## src/rtl/counter_register_if.sv

```systemverilog
// counter_register_if: bus-side bundle for counter_register.
// master drives strobes and load data; slave is the register.
interface counter_register_if #(
  parameter int W = 16
);
  logic         clr;
  logic         load;
  logic         incr;
  logic         decr;
  logic         shl;
  logic         shr;
  logic         serial_in;
  logic [W-1:0] input_data;
  logic [W-1:0] register_out;
  logic         zero;
  logic         tc;
  logic         ovf_sticky;

  modport master (
    output clr, load, incr, decr,
    output shl, shr, serial_in,
    output input_data,
    input  register_out, zero,
    input  tc, ovf_sticky
  );

  modport slave (
    input  clr, load, incr, decr,
    input  shl, shr, serial_in,
    input  input_data,
    output register_out, zero,
    output tc, ovf_sticky
  );
endinterface

```

## src/rtl/counter_register.sv

```systemverilog
// counter_register: load/count register with modulus and flags.
// Shift path enabled by COUNTER_REGISTER_SHIFT_EN.
module counter_register #(
  parameter int W        = 16,
  parameter int STEP     = 1,
  parameter int MOD      = 0,
  parameter int SATURATE = 0
) (
  input  logic               clock,
  input  logic               reset,
  counter_register_if.slave  bus
);

  localparam logic [W:0] LIM =
    (MOD == 0) ? ((W+1)'(1) << W)
               : (W+1)'(MOD);
  localparam logic [W:0]   STP = (W+1)'(STEP);
  localparam logic [W-1:0] TOP = W'(LIM - 1'b1);

  logic [W-1:0] val_q = '0;
  logic [W-1:0] val_d;
  logic         tc_q  = 1'b0;
  logic         tc_d;
  logic         ovf_q = 1'b0;
  logic         ovf_d;

  logic [W:0] cur_x;
  logic [W:0] up_x;
  logic [W:0] dn_x;
  logic [W:0] ld_x;

  assign cur_x = {1'b0, val_q};
  assign up_x  = cur_x + STP;
  assign dn_x  = cur_x + LIM - STP;
  assign ld_x  = {1'b0, bus.input_data};

`ifdef COUNTER_REGISTER_SHIFT_EN
  logic [W-1:0] sh_v;
  logic [W:0]   sh_x;

  // Shift candidate; left takes serial_in at LSB, right at MSB.
  always_comb begin
    if (bus.shl)
      sh_v = {val_q[W-2:0], bus.serial_in};
    else
      sh_v = {bus.serial_in, val_q[W-1:1]};
  end

  assign sh_x = {1'b0, sh_v};
`else
  logic unused_shift;
  assign unused_shift = ^{bus.shl, bus.shr,
                          bus.serial_in};
`endif

  // Next state: clr > load > shift > count > hold.
  always_comb begin
    val_d = val_q;
    tc_d  = 1'b0;
    ovf_d = ovf_q;
    if (bus.clr) begin
      val_d = '0;
      ovf_d = 1'b0;
    end else if (bus.load) begin
      if (ld_x >= LIM) begin
        val_d = TOP;
        ovf_d = 1'b1;
      end else begin
        val_d = bus.input_data;
      end
`ifdef COUNTER_REGISTER_SHIFT_EN
    end else if (bus.shl || bus.shr) begin
      if (bus.shl ^ bus.shr) begin
        if (sh_x >= LIM) begin
          val_d = TOP;
          ovf_d = 1'b1;
        end else begin
          val_d = sh_v;
        end
      end
`endif
    end else if (bus.incr && !bus.decr) begin
      if (up_x >= LIM) begin
        val_d = (SATURATE != 0) ? TOP
                                : W'(up_x - LIM);
        tc_d  = 1'b1;
        ovf_d = 1'b1;
      end else begin
        val_d = W'(up_x);
      end
    end else if (bus.decr && !bus.incr) begin
      if (cur_x < STP) begin
        val_d = (SATURATE != 0) ? '0 : W'(dn_x);
        tc_d  = 1'b1;
        ovf_d = 1'b1;
      end else begin
        val_d = W'(cur_x - STP);
      end
    end
  end

  // State register with synchronous reset.
  always_ff @(posedge clock) begin
    if (reset) begin
      val_q <= '0;
      tc_q  <= 1'b0;
      ovf_q <= 1'b0;
    end else begin
      val_q <= val_d;
      tc_q  <= tc_d;
      ovf_q <= ovf_d;
    end
  end

  assign bus.register_out = val_q;
  assign bus.zero         = (val_q == '0);
  assign bus.tc           = tc_q;
  assign bus.ovf_sticky   = ovf_q;

endmodule

```

## src/flat_wrapper.sv

```systemverilog
// flat-port wrapper written by rule: the top's interface ports become plain ports
module counter_register_flat 
#(
  parameter int W        = 16,
  parameter int STEP     = 1,
  parameter int MOD      = 0,
  parameter int SATURATE = 0
)
  (clock, reset, bus_clr, bus_load, bus_incr, bus_decr, bus_shl, bus_shr, bus_serial_in, bus_input_data, bus_register_out, bus_zero, bus_tc, bus_ovf_sticky);
  counter_register_if #(.W(W)) bus_i ();
  input  logic clock;
  input  logic reset;
  input wire logic [$bits(bus_i.clr)-1:0] bus_clr;
  input wire logic [$bits(bus_i.load)-1:0] bus_load;
  input wire logic [$bits(bus_i.incr)-1:0] bus_incr;
  input wire logic [$bits(bus_i.decr)-1:0] bus_decr;
  input wire logic [$bits(bus_i.shl)-1:0] bus_shl;
  input wire logic [$bits(bus_i.shr)-1:0] bus_shr;
  input wire logic [$bits(bus_i.serial_in)-1:0] bus_serial_in;
  input wire logic [$bits(bus_i.input_data)-1:0] bus_input_data;
  output wire logic [$bits(bus_i.register_out)-1:0] bus_register_out;
  output wire logic [$bits(bus_i.zero)-1:0] bus_zero;
  output wire logic [$bits(bus_i.tc)-1:0] bus_tc;
  output wire logic [$bits(bus_i.ovf_sticky)-1:0] bus_ovf_sticky;
  assign bus_i.clr = bus_clr;
  assign bus_i.load = bus_load;
  assign bus_i.incr = bus_incr;
  assign bus_i.decr = bus_decr;
  assign bus_i.shl = bus_shl;
  assign bus_i.shr = bus_shr;
  assign bus_i.serial_in = bus_serial_in;
  assign bus_i.input_data = bus_input_data;
  assign bus_register_out = bus_i.register_out;
  assign bus_zero = bus_i.zero;
  assign bus_tc = bus_i.tc;
  assign bus_ovf_sticky = bus_i.ovf_sticky;
  counter_register #(.W(W), .STEP(STEP), .MOD(MOD), .SATURATE(SATURATE)) u_core (.clock(clock), .reset(reset), .bus(bus_i));
endmodule
```

## config.mk

```make
export PLATFORM = asap7
export DESIGN_NAME = counter_register_flat
export DESIGN_NICKNAME = d
export VERILOG_FILES = /design/src/rtl/counter_register_if.sv /design/src/rtl/counter_register.sv /design/src/flat_wrapper.sv
export SDC_FILE = /design/constraint.sdc
export NUM_CORES = 1
export LEC_CHECK = 0
export BUFFER_PORTS_ARGS = -buffer_cell BUFx2_ASAP7_75t_R
export CORE_ASPECT_RATIO = 1.1
export CORE_MARGIN = 1
export CORE_UTILIZATION = 40
export CORNER = WC
export DETAILED_ROUTE_END_ITERATION = 8
export HOLD_SLACK_MARGIN = 5.0
export PLACE_DENSITY_LB_ADDON = 0.12
export SETUP_SLACK_MARGIN = 40.0
export SLEW_MARGIN = 20
export SYNTH_ARGS = -nofsm -noshare
export SYNTH_HDL_FRONTEND = slang
export SYNTH_SLANG_ARGS = --single-unit
```

## constraint.sdc

```tcl
# times in ps, capacitances in fF
create_clock -name clock -period 610 [get_ports clock]
set_input_delay 61 -clock clock [delete_from_list [all_inputs] [get_ports clock]]
set_output_delay 61 -clock clock [all_outputs]
set_load 0.5 [all_outputs]
```

==> impl_metrics.csv, run 1 <==
group,metric,value,unit
final_layout,filler_cell_count,311,
sta,setup_repair_after_global_routing_missed_its_margin,"no",
clocking,number_of_buffers_added_by_the_clock_tree_synthesis_step,3,
floorplan,coreArea,53.1,um^2
worst_setup_path,worstReg2RegStart,"u_core.bus.register_out[0]",
clocking,clockBufferDepth,2,
synthesis,synth_top_cell_area_share,0.240,
sta,hold_violations,0,
synthesis,syn_nets,219,
worst_setup_path,worst-endpoint-arrival,560,ps
placed_design,post-place-cells,268,
synthesis,synthDominantAreaCellType,"DFFHQNx1_ASAP7_75t_R",
sta,worst_slew_pin_slew,200,ps
clocking,cts-hold-fix-buffers,0,
clocking,cts.repair.resized,0,
synthesis,synth_area,21.9,um^2
synthesis,synth_cells,194,
synthesis,syn-mean-instance-area,0.113,um^2
clocking,htree_levels,1,
power,leakagePower,290,nW
synthesis,ys_seq_elements,18,
run,max-cap-violations,0,
power,power.net_switching,0.0000237,W
power,sw_frac_of_total,0.319,
detailed_routing,drt_wl_total,482,um
worst_setup_path,critical_path_startpoint,"u_core.bus.register_out[0]",
outcome,result_of_the_run,"completed",
sta,final-setup-viol-count,0,
detailed_routing,drt_first_iter_violations,41,
clocking,clkTransAtPathRegs,54,ps
worst_setup_path,worst-path-max-fanout,9,
synthesis,yosysSeqAreaShare,0.240,
floorplan,core.rowCount,28,
worst_setup_path,critical_path_required,664,ps
power,comb_power_share,0.358,
floorplan,fp.dieArea,88.3,um^2
sta,timing.final.crit_period,506,ps
worst_hold_path,worst_hold_path_type,"input pin to flip-flop",
detailed_routing,ant_nets,0,
detailed_routing,route.detailed.drc,0,
sta,worst_clock_skew,6.07,ps
clocking,clock_latency,70,ps
power,p_per_cell_area,2970,mW/mm^2
final_layout,layout-area-overhead-vs-synth,14.6,%
synthesis,yosys-top-cells-area,"DFFHQNx1_ASAP7_75t_R 24%, OA211x2_ASAP7_75t_R 7.5%, BUFx2_ASAP7_75t_R 6.7%, AO21x1_ASAP7_75t_R 5.2%, XNOR2x2_ASAP7_75t_R 5.1%",
global_routing,grt_pass1_wl,790,um
clocking,cts_setup_buffers,0,
detailed_routing,detailroute.via_count,1806,
power,power_frac_seq,0.428,
floorplan,floorplan.die.height,9.76,um
final_layout,layout-drive-gt1-share,0.417,
detailed_routing,detail_route.wl_per_cell,1.77,um
detailed_routing,dr.pass1.iters,3,
clocking,numClockSinks,18,
sta,fmaxAchievable,1980,MHz
detailed_routing,wl_m3,227,um
detailed_routing,detail_route.vias_per_cell,6.64,
worst_hold_path,holdPathStages,2,
floorplan,initial_utilization,0.412,
global_routing,first_global_vias,1719,
sta,final.setup.tns,0,ps
sta,fin_crit_sh,0.829,
detailed_routing,route.m4.wl,49,um
global_routing,groute.usage.overall,0.0689,
final_layout,finalNonFillerCells,272,
synthesis,ys.warnings.count,1,
clocking,tritoncts,"built",
placed_design,finalWeightedCongestion,0.489,
placed_design,io_buffer_count,40,
global_routing,pin_count_of_the_biggest_net_entering_global_routing,22,
global_routing,globalRouteOverflowTotal,0,
clocking,ctsRootBufferMaster,"BUFx2_ASAP7_75t_R",
sta,maxSlewHeadroom,0.376,
worst_hold_path,worst_hold_startpoint,"bus_input_data[3]",
worst_setup_path,crit_path_start_kind,"flip-flop",
floorplan,die_w,9.05,um
power,max-vdd-ir-drop,0.000917,V
final_layout,layout.area.seq,5.25,um^2
final_layout,multiInputGateArea,13.9,um^2
floorplan,design.portCount,44,
worst_setup_path,ff2ff_path_depth,6,
power,internal_power_summed_over_all_cells,0.0000504,W
sta,final-max-slew-violation-count,0,
power,clock_power_share,0.213,
placed_design,place.detailed.hpwl,356,um
worst_setup_path,worst_setup_end_kind,"flip-flop",
detailed_routing,total_routed_wire_length_on_the_m2_layer,185,um
final_layout,diodes,0,
worst_setup_path,crit_path_kind,"flip-flop to flip-flop",
synthesis,synth_cell_types,30,
final_layout,finish.net_count,242,
-- critical path, stage by stage, from the launching register on --
cell	delay [ps]
DFFHQNx1_ASAP7_75t_R	125
OR4x1_ASAP7_75t_R	67
OR5x1_ASAP7_75t_R	97
OR3x1_ASAP7_75t_R	76
OR4x1_ASAP7_75t_R	69
AOI21x1_ASAP7_75t_R	24
AO21x2_ASAP7_75t_R	30
-- metrics by stage --
stage	worst slack [ps]	hold slack, ps	util	total power, W	area (um^2)
finish	104	33.3	0.472	0.0000744	25.1
floorplan	124	87.4	-	0.0000555	21.9
global route	93.9	29.9	0.472	0.0000771	25.1
global placement	112	102	0.466	0.0000593	24.7
CTS	104	32.6	0.472	0.0000747	25.1
detailed placement	108	102	0.466	0.0000595	24.7
-- flip-flops by register name, summed over array words and instances, names as in the netlist --
signal and flops:
u_core.bus.ovf_sticky 1, u_core.bus.tc 1, u_core.bus.register_out 16
-- metal layers --
| metal | track usage | share of wire | up-vias |
|---|---|---|---|
| M1 | - | - | 724 |
| M2 | 0.160 | 0.38 | 946 |
| M3 | 0.129 | 0.47 | 111 |
| M4 | 0.0251 | 0.10 | 25 |
| M5 | 0.0232 | 0.041 | 0 |
| M6 | 0 | 0 | 0 |
| M7 | 0 | 0 | - |
-- Yosys cell counts (all sizes together) --
library cell  number
OR2                9
NAND3              1
XNOR2              8
NOR3               2
AO32               3
OR5                2
OR3                8
AO21              14
OAI21              1
OR4                7
BUF               22
OA211             14
AO22               8
XOR2               1
AND3               7
DFFHQN            18
AND4               8
OA21               7
AOI221             1
AOI21              2
INV               24
NOR2               6
AOI211             1
NAND2             10
AND2               7
AND5               3
-- kinds of logic (layout without fill, tap and decap cells) --
family | after synthesis | after routing | synth area share
flops | 18 | 18 | 0.240
compound gates | 51 | 51 | 0.261
buf+inv | 46 | 68 | 0.125
xor+xnor | 9 | 9 | 0.0667
simple gates | 70 | 70 | 0.307
-- placed cells by master, fill, tap and decap left out --
master and n:
AO32x1_ASAP7_75t_R 3, OR2x2_ASAP7_75t_R 9, AND2x2_ASAP7_75t_R 7, OA21x2_ASAP7_75t_R 7, AO21x1_ASAP7_75t_R 13, OR4x1_ASAP7_75t_R 7, BUFx2_ASAP7_75t_R 43, AOI21x1_ASAP7_75t_R 2
NAND3x1_ASAP7_75t_R 1, AOI211x1_ASAP7_75t_R 1, OR5x1_ASAP7_75t_R 2, AOI221x1_ASAP7_75t_R 1, AND3x1_ASAP7_75t_R 7, OR3x1_ASAP7_75t_R 8, AND5x1_ASAP7_75t_R 3, BUFx4f_ASAP7_75t_R 1
NOR3x1_ASAP7_75t_R 2, AO21x2_ASAP7_75t_R 1, XNOR2x1_ASAP7_75t_R 1, AND4x1_ASAP7_75t_R 8, AO22x1_ASAP7_75t_R 8, OAI21x1_ASAP7_75t_R 1, INVx1_ASAP7_75t_R 24, XOR2x2_ASAP7_75t_R 1
NOR2x1_ASAP7_75t_R 6, NAND2x1_ASAP7_75t_R 10, XNOR2x2_ASAP7_75t_R 7, DFFHQNx1_ASAP7_75t_R 18, OA211x2_ASAP7_75t_R 14
-- layout make-up --
| class | count | share of cell area |
|---|---|---|
| clock buffers | 4 | 0.0134 |
| well taps | 56 | 0.0652 |
| inverters | 24 | 0.0419 |
| multi-input cells | 130 | 0.554 |
| repair buffers | 40 | 0.116 |
| flip-flops and latches | 18 | 0.209 |
-- power by group through the flow --
| stage | sequential (W) | clock, W | combinational (W) |
|---|---|---|---|
| 3_5_place_dp | 0.0000330 | 0 | 0.0000265 |
| 3_3_place_gp | 0.0000330 | 0 | 0.0000264 |
| 6_report | 0.0000319 | 0.0000159 | 0.0000266 |
| 4_1_cts | 0.0000318 | 0.0000161 | 0.0000267 |
| 5_1_grt | 0.0000321 | 0.0000170 | 0.0000280 |
| 2_1_floorplan | 0.0000318 | 0 | 0.0000237 |
-- path summary, 6_finish.rpt --
| check | slack, ps | endpoint |
|---|---|---|
| worst min register to register | 102 | u_core.bus.ovf_sticky |
| worst max register to register | 104 | u_core.bus.ovf_sticky |
| worst max-delay path | 104 | u_core.bus.ovf_sticky |
| worst min-delay path | 33 | u_core.bus.register_out[3] |
(Power assumes the default switching activity.)
==> run 2, diff against run 1 <==
--- a/config.mk
+++ b/config.mk
@@ -5,6 +5,7 @@
 export SDC_FILE = /design/constraint.sdc
 export NUM_CORES = 1
 export LEC_CHECK = 0
+export ABC_AREA = 1
 export BUFFER_PORTS_ARGS = -buffer_cell BUFx2_ASAP7_75t_R
 export CORE_ASPECT_RATIO = 1.1
 export CORE_MARGIN = 1
==> constraint.sdc (replaced) <==
# times in ps, capacitances in fF
create_clock -name clock -period 510 [get_ports clock]
set_input_delay 51 -clock clock [delete_from_list [all_inputs] [get_ports clock]]
set_output_delay 51 -clock clock [all_outputs]
set_load 0.5 [all_outputs]
==> run 2 against run 1 <==
Effect of this change: utilization is 0.78 points lower; critical path depth decreased by 1; sequential share of layout area decreased by 4.4 points; sequential cell count unchanged; power grew 40%; clock skew fell by 0.64 ps; count of clock-buffer cells in the layout unchanged; wire length grew 14%; via count up 9.5%; highest routed layer unchanged.
==> impl_metrics.csv, run 2 <==
group,metric,value,unit
outcome,result_of_the_run,"completed",
clocking,cts.repair.resized,0,
synthesis,netlist_top_cells_count,"30 x NAND2x1_ASAP7_75t_R, 22 x NOR2x1_ASAP7_75t_R, 20 x OAI21x1_ASAP7_75t_R, 19 x AOI21x1_ASAP7_75t_R, 18 x DFFHQNx1_ASAP7_75t_R",
placed_design,io_buffer_count,40,
synthesis,synth_area,27.8,um^2
detailed_routing,total_routed_wire_length_on_the_m2_layer,228,um
global_routing,pin_count_of_the_biggest_net_entering_global_routing,18,
sta,final-max-slew-violation-count,0,
worst_setup_path,largest_stage_delay_on_the_critical_path,119,ps
placed_design,place.detailed.hpwl,435,um
synthesis,synth_comb_area_leader,"simple AND/OR/NAND/NOR gates",
clocking,tritoncts,"built",
final_layout,finish.utilization,0.464,
floorplan,die_w,9.96,um
worst_setup_path,worstReg2RegStart,"u_core.bus.register_out[2]",
worst_setup_path,worst-path-max-fanout,3,
synthesis,synth_cell_types,31,
power,p_per_cell_area,3300,mW/mm^2
power,power.net_switching,0.0000402,W
synthesis,synth_compound_gate_area_share,0.268,
floorplan,initial_utilization,0.409,
synthesis,yosysSeqAreaShare,0.188,
power,sw_frac_of_total,0.384,
global_routing,groute.usage.overall,0.0677,
worst_setup_path,crit_slowest_cell,"DFFHQNx1_ASAP7_75t_R",
sta,hold_violations,0,
clocking,htree_levels,1,
sta,worst_clock_skew,5.43,ps
sta,setup_repair_after_global_routing_missed_its_margin,"no",
synthesis,synth_top_cell_area_share,0.188,
worst_hold_path,worst_hold_path_type,"input pin to flip-flop",
synthesis,synth_xor_area_frac,0.0545,
floorplan,core.rowCount,32,
sta,final_critical_path_setup_slack,75.9,ps
synthesis,syn_nets,262,
worst_setup_path,worst-endpoint-arrival,383,ps
sta,fin_crit_sh,0.851,
worst_setup_path,crit_path_start_kind,"flip-flop",
detailed_routing,route.detailed.drc,0,
final_layout,layout-drive-gt1-share,0.389,
worst_setup_path,ff2ff_path_depth,8,
placed_design,pre_cts_ws,94.7,ps
clocking,clock_latency,70,ps
placed_design,finalWeightedCongestion,0.537,
worst_setup_path,crit_path_kind,"flip-flop to output port",
power,leakagePower,348,nW
power,max-vdd-ir-drop,0.000939,V
final_layout,filler_cell_count,439,
sta,maxSlewHeadroom,0.489,
power,power,0.000105,W
final_layout,most_frequent_cells_in_the_layout,"46 x BUFx2_ASAP7_75t_R, 30 x NAND2x1_ASAP7_75t_R, 22 x NOR2x1_ASAP7_75t_R",
detailed_routing,detail_route.vias_per_cell,5.92,
power,internal_power_summed_over_all_cells,0.0000640,W
floorplan,fp.dieArea,107,um^2
synthesis,ys.warnings.count,1,
synthesis,yosys-top-cells-area,"DFFHQNx1_ASAP7_75t_R 19%, NAND2x1_ASAP7_75t_R 9.4%, OAI21x1_ASAP7_75t_R 8.4%, AOI21x1_ASAP7_75t_R 8.0%, NOR2x1_ASAP7_75t_R 6.9%",
worst_setup_path,critical_path_required,459,ps
detailed_routing,detailroute.via_count,1978,
power,power_frac_seq,0.371,
clocking,numClockSinks,18,
synthesis,postSynth.asyncResetShare,0,
detailed_routing,drt_first_iter_violations,37,
final_layout,layout.area.seq,5.25,um^2
floorplan,floorplan.die.height,10.8,um
clocking,clkTransAtPathRegs,55,ps
final_layout,layout-area-overhead-vs-synth,13.6,%
floorplan,coreArea,68.1,um^2
floorplan,design.portCount,44,
sta,worst_slew_pin_slew,164,ps
clocking,ctsRootBufferMaster,"BUFx2_ASAP7_75t_R",
clocking,number_of_buffers_added_by_the_clock_tree_synthesis_step,3,
global_routing,first_global_vias,1991,
clocking,cts-hold-fix-buffers,0,
detailed_routing,drt_wl_total,550,um
clocking,cts_setup_buffers,0,
detailed_routing,ant_nets,0,
worst_setup_path,worst-r2r-setup-slack,91,ps
worst_setup_path,critical_path.reg2reg.endpoint,"u_core.bus.register_out[15]",
clocking,clockBufferDepth,2,
worst_setup_path,endpoint,"bus_zero",
run,max-cap-violations,0,
synthesis,ys_seq_elements,18,
detailed_routing,route.m4.wl,38,um
sta,fmaxAchievable,2300,MHz
sta,timing.hold.ws,25.9,ps
synthesis,yosysMostFrequentCell,"NAND2x1_ASAP7_75t_R",
detailed_routing,wl_m3,265,um
global_routing,grt_pass1_wl,911,um
synthesis,synth_simple_gate_area_share,0.373,
final_layout,finish.net_count,296,
worst_setup_path,cp_cell_sequence,"NAND2x2 > INVx1 > AND3x1 > AND4x1 > BUFx2",
synthesis,syn-mean-instance-area,0.118,um^2
sta,final.setup.tns,0,ps
synthesis,synthAdderAreaFrac,0,
final_layout,multiInputGateArea,19.4,um^2
synthesis,synth_cells,237,
power,clock_power_share,0.182,
detailed_routing,dr.pass1.iters,3,
worst_setup_path,worst_setup_end_kind,"output port",
power,comb_power_share,0.447,
synthesis,dominantRegCellSynth,"DFFHQNx1_ASAP7_75t_R",
worst_setup_path,critical_path_startpoint,"u_core.bus.register_out[1]",
synthesis,synthDominantAreaCellType,"DFFHQNx1_ASAP7_75t_R",
final_layout,mostFrequentLayoutCell,"BUFx2_ASAP7_75t_R",
detailed_routing,detail_route.wl_per_cell,1.65,um
sta,final-setup-viol-count,0,
final_layout,largest_register_ff_count,16,
global_routing,globalRouteOverflowTotal,0,
sta,timing.final.crit_period,434,ps
final_layout,diodes,0,
run 2: cell types whose count changed after synthesis, sizes merged, moves of 8 or more:
cell	delta
NAND2	+28
NOR2	+23
OAI21	+19
AOI21	+17
OA211	-13
OR2	-9
AO22	-8
BUF	-8
XNOR2	-8
XOR2	+8
run 2: cell families after synthesis:
family / count (synthesis)
AO/OA/AOI/OAI: 67
XOR/XNOR: 9
buffers and inverters: 45
flip-flops: 18
AND/OR/NAND/NOR: 98
run 2: final cells by class:
type                       instances  area share
multi-input combinational        174       0.612
timing repair buffer              43      0.0991
inverter                          31      0.0530
tap                               64      0.0590
sequential                        18       0.166
clock buffer                       4      0.0106
run 2: power groups by stage:
stage	clock [W]	combinational, W	sequential (W)
global placement	0	0.0000468	0.0000403
global route	0.0000207	0.0000494	0.0000390
CTS	0.0000197	0.0000471	0.0000389
floorplan	0	0.0000423	0.0000389
detailed placement	0	0.0000470	0.0000403
finish	0.0000190	0.0000467	0.0000388
run 2: metal layers:
| layer | vias to the layer above | part of all wire | GRT usage |
|---|---|---|---|
| M1 | 818 | - | - |
| M2 | 1062 | 0.41 | 0.151 |
| M3 | 76 | 0.48 | 0.136 |
| M4 | 22 | 0.069 | 0.0225 |
| M5 | 0 | 0.033 | 0.0179 |
| M6 | 0 | 0 | 0 |
| M7 | - | 0 | 0 |
run 2: how the worst min path moves through the flow:
stage	start	end	slack, ps	depth (start not counted)
detailed placement	u_core.bus.ovf_sticky	u_core.bus.ovf_sticky	78	1
CTS	bus_clr	u_core.bus.ovf_sticky	24	4
global placement	u_core.bus.ovf_sticky	u_core.bus.ovf_sticky	78	1
global route	bus_input_data[3]	u_core.bus.register_out[3]	27	4
floorplan	u_core.bus.ovf_sticky	u_core.bus.ovf_sticky	75	1
finish	bus_clr	u_core.bus.ovf_sticky	26	4
run 2: stage by stage:
| step | instances | cell area, um^2 |
|---|---|---|
| 2_1_floorplan | 237 | 27.8 |
| 3_3_place_gp | 330 | 31.3 |
| 3_5_place_dp | 330 | 31.3 |
| 4_1_cts | 334 | 31.6 |
| 5_1_grt | 334 | 31.6 |
| 6_report | 334 | 31.6 |
run 2: worst max-delay path, delay by kind of cell (launching register included):
family        cells  cell delay (ps)
simple gates      3              127
flops             1              119
buf+inv           2               66
==> run 3, diff against run 2 <==
--- a/config.mk
+++ b/config.mk
@@ -6,12 +6,12 @@
 export NUM_CORES = 1
 export LEC_CHECK = 0
 export ABC_AREA = 1
-export BUFFER_PORTS_ARGS = -buffer_cell BUFx2_ASAP7_75t_R
 export CORE_ASPECT_RATIO = 1.1
 export CORE_MARGIN = 1
 export CORE_UTILIZATION = 40
 export CORNER = WC
 export DETAILED_ROUTE_END_ITERATION = 8
+export DONT_BUFFER_PORTS = 1
 export HOLD_SLACK_MARGIN = 5.0
 export PLACE_DENSITY_LB_ADDON = 0.12
 export SETUP_SLACK_MARGIN = 40.0
==> run 3 against run 2 <==
Effect of this change: clock power about the same; global-route usage about the same; register-to-register slack got worse by 2 ps; sequential cell count unchanged; wire length increased by 2.9%; non-clock buffer count decreased by 29; clock skew decreased by 0.15 ps; final cell count decreased by 8.7%; worst setup slack improved by 13 ps; via count decreased by 5.6%.
==> impl_metrics.csv, run 3 (synthesized netlist as in run 2, its figures left out) <==
group,metric,value,unit
global_routing,grt_pass1_wl,894,um
final_layout,layout-drive-gt1-share,0.315,
detailed_routing,detail_route.vias_per_cell,6.12,
sta,timing.final.crit_period,421,ps
global_routing,global_route.peak_usage_layer,"M2",
sta,setup_repair_after_global_routing_missed_its_margin,"no",
clocking,tritoncts,"built",
sta,hold_violations,0,
floorplan,design.portCount,44,
final_layout,most_frequent_cells_in_the_layout,"30 x NAND2x1_ASAP7_75t_R, 22 x NOR2x1_ASAP7_75t_R, 20 x OAI21x1_ASAP7_75t_R",
detailed_routing,ant_nets,0,
clocking,htree_levels,1,
detailed_routing,drt_first_iter_violations,21,
final_layout,layout-area-overhead-vs-synth,6.07,%
power,leakagePower,304,nW
floorplan,floorplan.die.height,10.8,um
worst_setup_path,worst-endpoint-arrival,473,ps
global_routing,groute.usage.overall,0.0673,
global_routing,globalRouteOverflowTotal,0,
worst_setup_path,worst-r2r-setup-slack,89,ps
floorplan,die_w,9.96,um
worst_setup_path,worst_setup_end_kind,"flip-flop",
detailed_routing,drt_wl_total,566,um
sta,fin_crit_sh,0.826,
detailed_routing,route.detailed.drc,0,
detailed_routing,dr.pass1.iters,2,
worst_hold_path,worst_hold_path_type,"input pin to flip-flop",
final_layout,multiInputGateArea,19.4,um^2
final_layout,layout.area.seq,5.25,um^2
final_layout,filler_cell_count,418,
final_layout,finalNonFillerCells,305,
power,p_per_cell_area,3430,mW/mm^2
floorplan,initial_utilization,0.409,
detailed_routing,detail_route.wl_per_cell,1.86,um
floorplan,fp.dieArea,107,um^2
clocking,clockBufferDepth,2,
clocking,clock_latency,69,ps
sta,fmaxAchievable,2370,MHz
placed_design,io_buffer_count,0,
global_routing,grt_util_m4,0.0225,
global_routing,pin_count_of_the_biggest_net_entering_global_routing,18,
final_layout,largest_register_ff_count,16,
global_routing,global_route.usage.m2,0.146,
sta,worst_clock_skew,5.28,ps
run,max-cap-violations,0,
sta,worst_slew_pin_slew,196,ps
detailed_routing,detailroute.via_count,1868,
outcome,result_of_the_run,"completed",
clocking,ctsRootBufferMaster,"BUFx2_ASAP7_75t_R",
sta,final-max-slew-violation-count,0,
global_routing,first_global_vias,1867,
placed_design,place.detailed.hpwl,437,um
worst_setup_path,crit_path_start_kind,"flip-flop",
floorplan,coreArea,68.1,um^2
placed_design,finalWeightedCongestion,0.531,
power,max-vdd-ir-drop,0.000818,V
final_layout,mostFrequentLayoutCell,"NAND2x1_ASAP7_75t_R",
worst_setup_path,critical_path_required,561,ps
floorplan,core.rowCount,32,
worst_setup_path,crit_path_kind,"flip-flop to flip-flop",
sta,maxSlewHeadroom,0.387,
clocking,number_of_buffers_added_by_the_clock_tree_synthesis_step,3,
worst_setup_path,worst-path-max-fanout,6,
clocking,numClockSinks,18,
final_layout,diodes,0,
clocking,clkTransAtPathRegs,55,ps
placed_design,post-place-cells,289,
global_routing,grt.m3_usage,0.139,
final_layout,finish.net_count,267,
sta,final.setup.tns,0,ps
sta,final-setup-viol-count,0,
-- run 3: cell count changes in the layout (fill, tap and decap cells not counted), sizes merged --
cell  change
BUF      -29
-- run 3: stage by stage --
step	utilization	total power (W)	setup slack [ps]	hold slack, ps	cell area, um^2
after global routing	0.434	0.000105	70.6	7.25	29.5
after detailed placement	0.416	0.0000824	94.6	65.8	28.3
after CTS	0.429	0.000102	88.3	5.06	29.2
after global placement	0.416	0.0000823	96.4	64.8	28.3
final	0.434	0.000101	88.6	7.21	29.5
after floorplan	-	0.0000812	134	74.8	27.8
-- run 3: final cells by class --
type / instances / share of cell area
Timing Repair Buffer: 14 / 0.0350
Inverter: 31 / 0.0568
Multi-Input combinational cell: 174 / 0.656
Clock buffer: 4 / 0.0114
Tap cell: 64 / 0.0632
Sequential cell: 18 / 0.178
-- run 3: critical path, stage by stage, from the launching register on --
cell                  delay (ps)
DFFHQNx1_ASAP7_75t_R         146
NOR2x2_ASAP7_75t_R            48
AND2x4_ASAP7_75t_R            44
NAND2x2_ASAP7_75t_R           33
NOR2x2_ASAP7_75t_R            27
OAI21x1_ASAP7_75t_R           28
XOR2x1_ASAP7_75t_R            38
OAI21x1_ASAP7_75t_R           19
AOI21x1_ASAP7_75t_R           20
-- run 3: report_power, final --
group          internal (W)  total [W]  switching (W)  leakage (nW)
Clock            0.00000752  0.0000189      0.0000114          4.71
Sequential        0.0000351  0.0000388     0.00000373          47.6
Combinational     0.0000192  0.0000435      0.0000241           252
Total             0.0000617   0.000101      0.0000393           304
-- run 3: repair_timing --
item,CTS,global route
setup buffers,0,0
hold endpoints to repair,13,4
resized for setup,0,0
endpoints found under the setup margin,0,0
hold buffers,8,4
-- run 3: path summary, 6_finish.rpt --
check | start | to | cells after the start
setup reg to reg | u_core.bus.register_out[2] | u_core.bus.register_out[15] | 8
setup / recovery | u_core.bus.register_out[2] | u_core.bus.register_out[15] | 8
hold reg to reg | u_core.bus.ovf_sticky | u_core.bus.ovf_sticky | 1
hold / removal | bus_input_data[7] | u_core.bus.register_out[7] | 3
-- run 3: per-layer routing --
metal	share of wire	vias to the layer above	wire (um)
M1	-	761	-
M2	0.41	994	230
M3	0.48	89	270
M4	0.076	24	43
M5	0.039	0	22
M6	0	0	0
M7	0	-	0
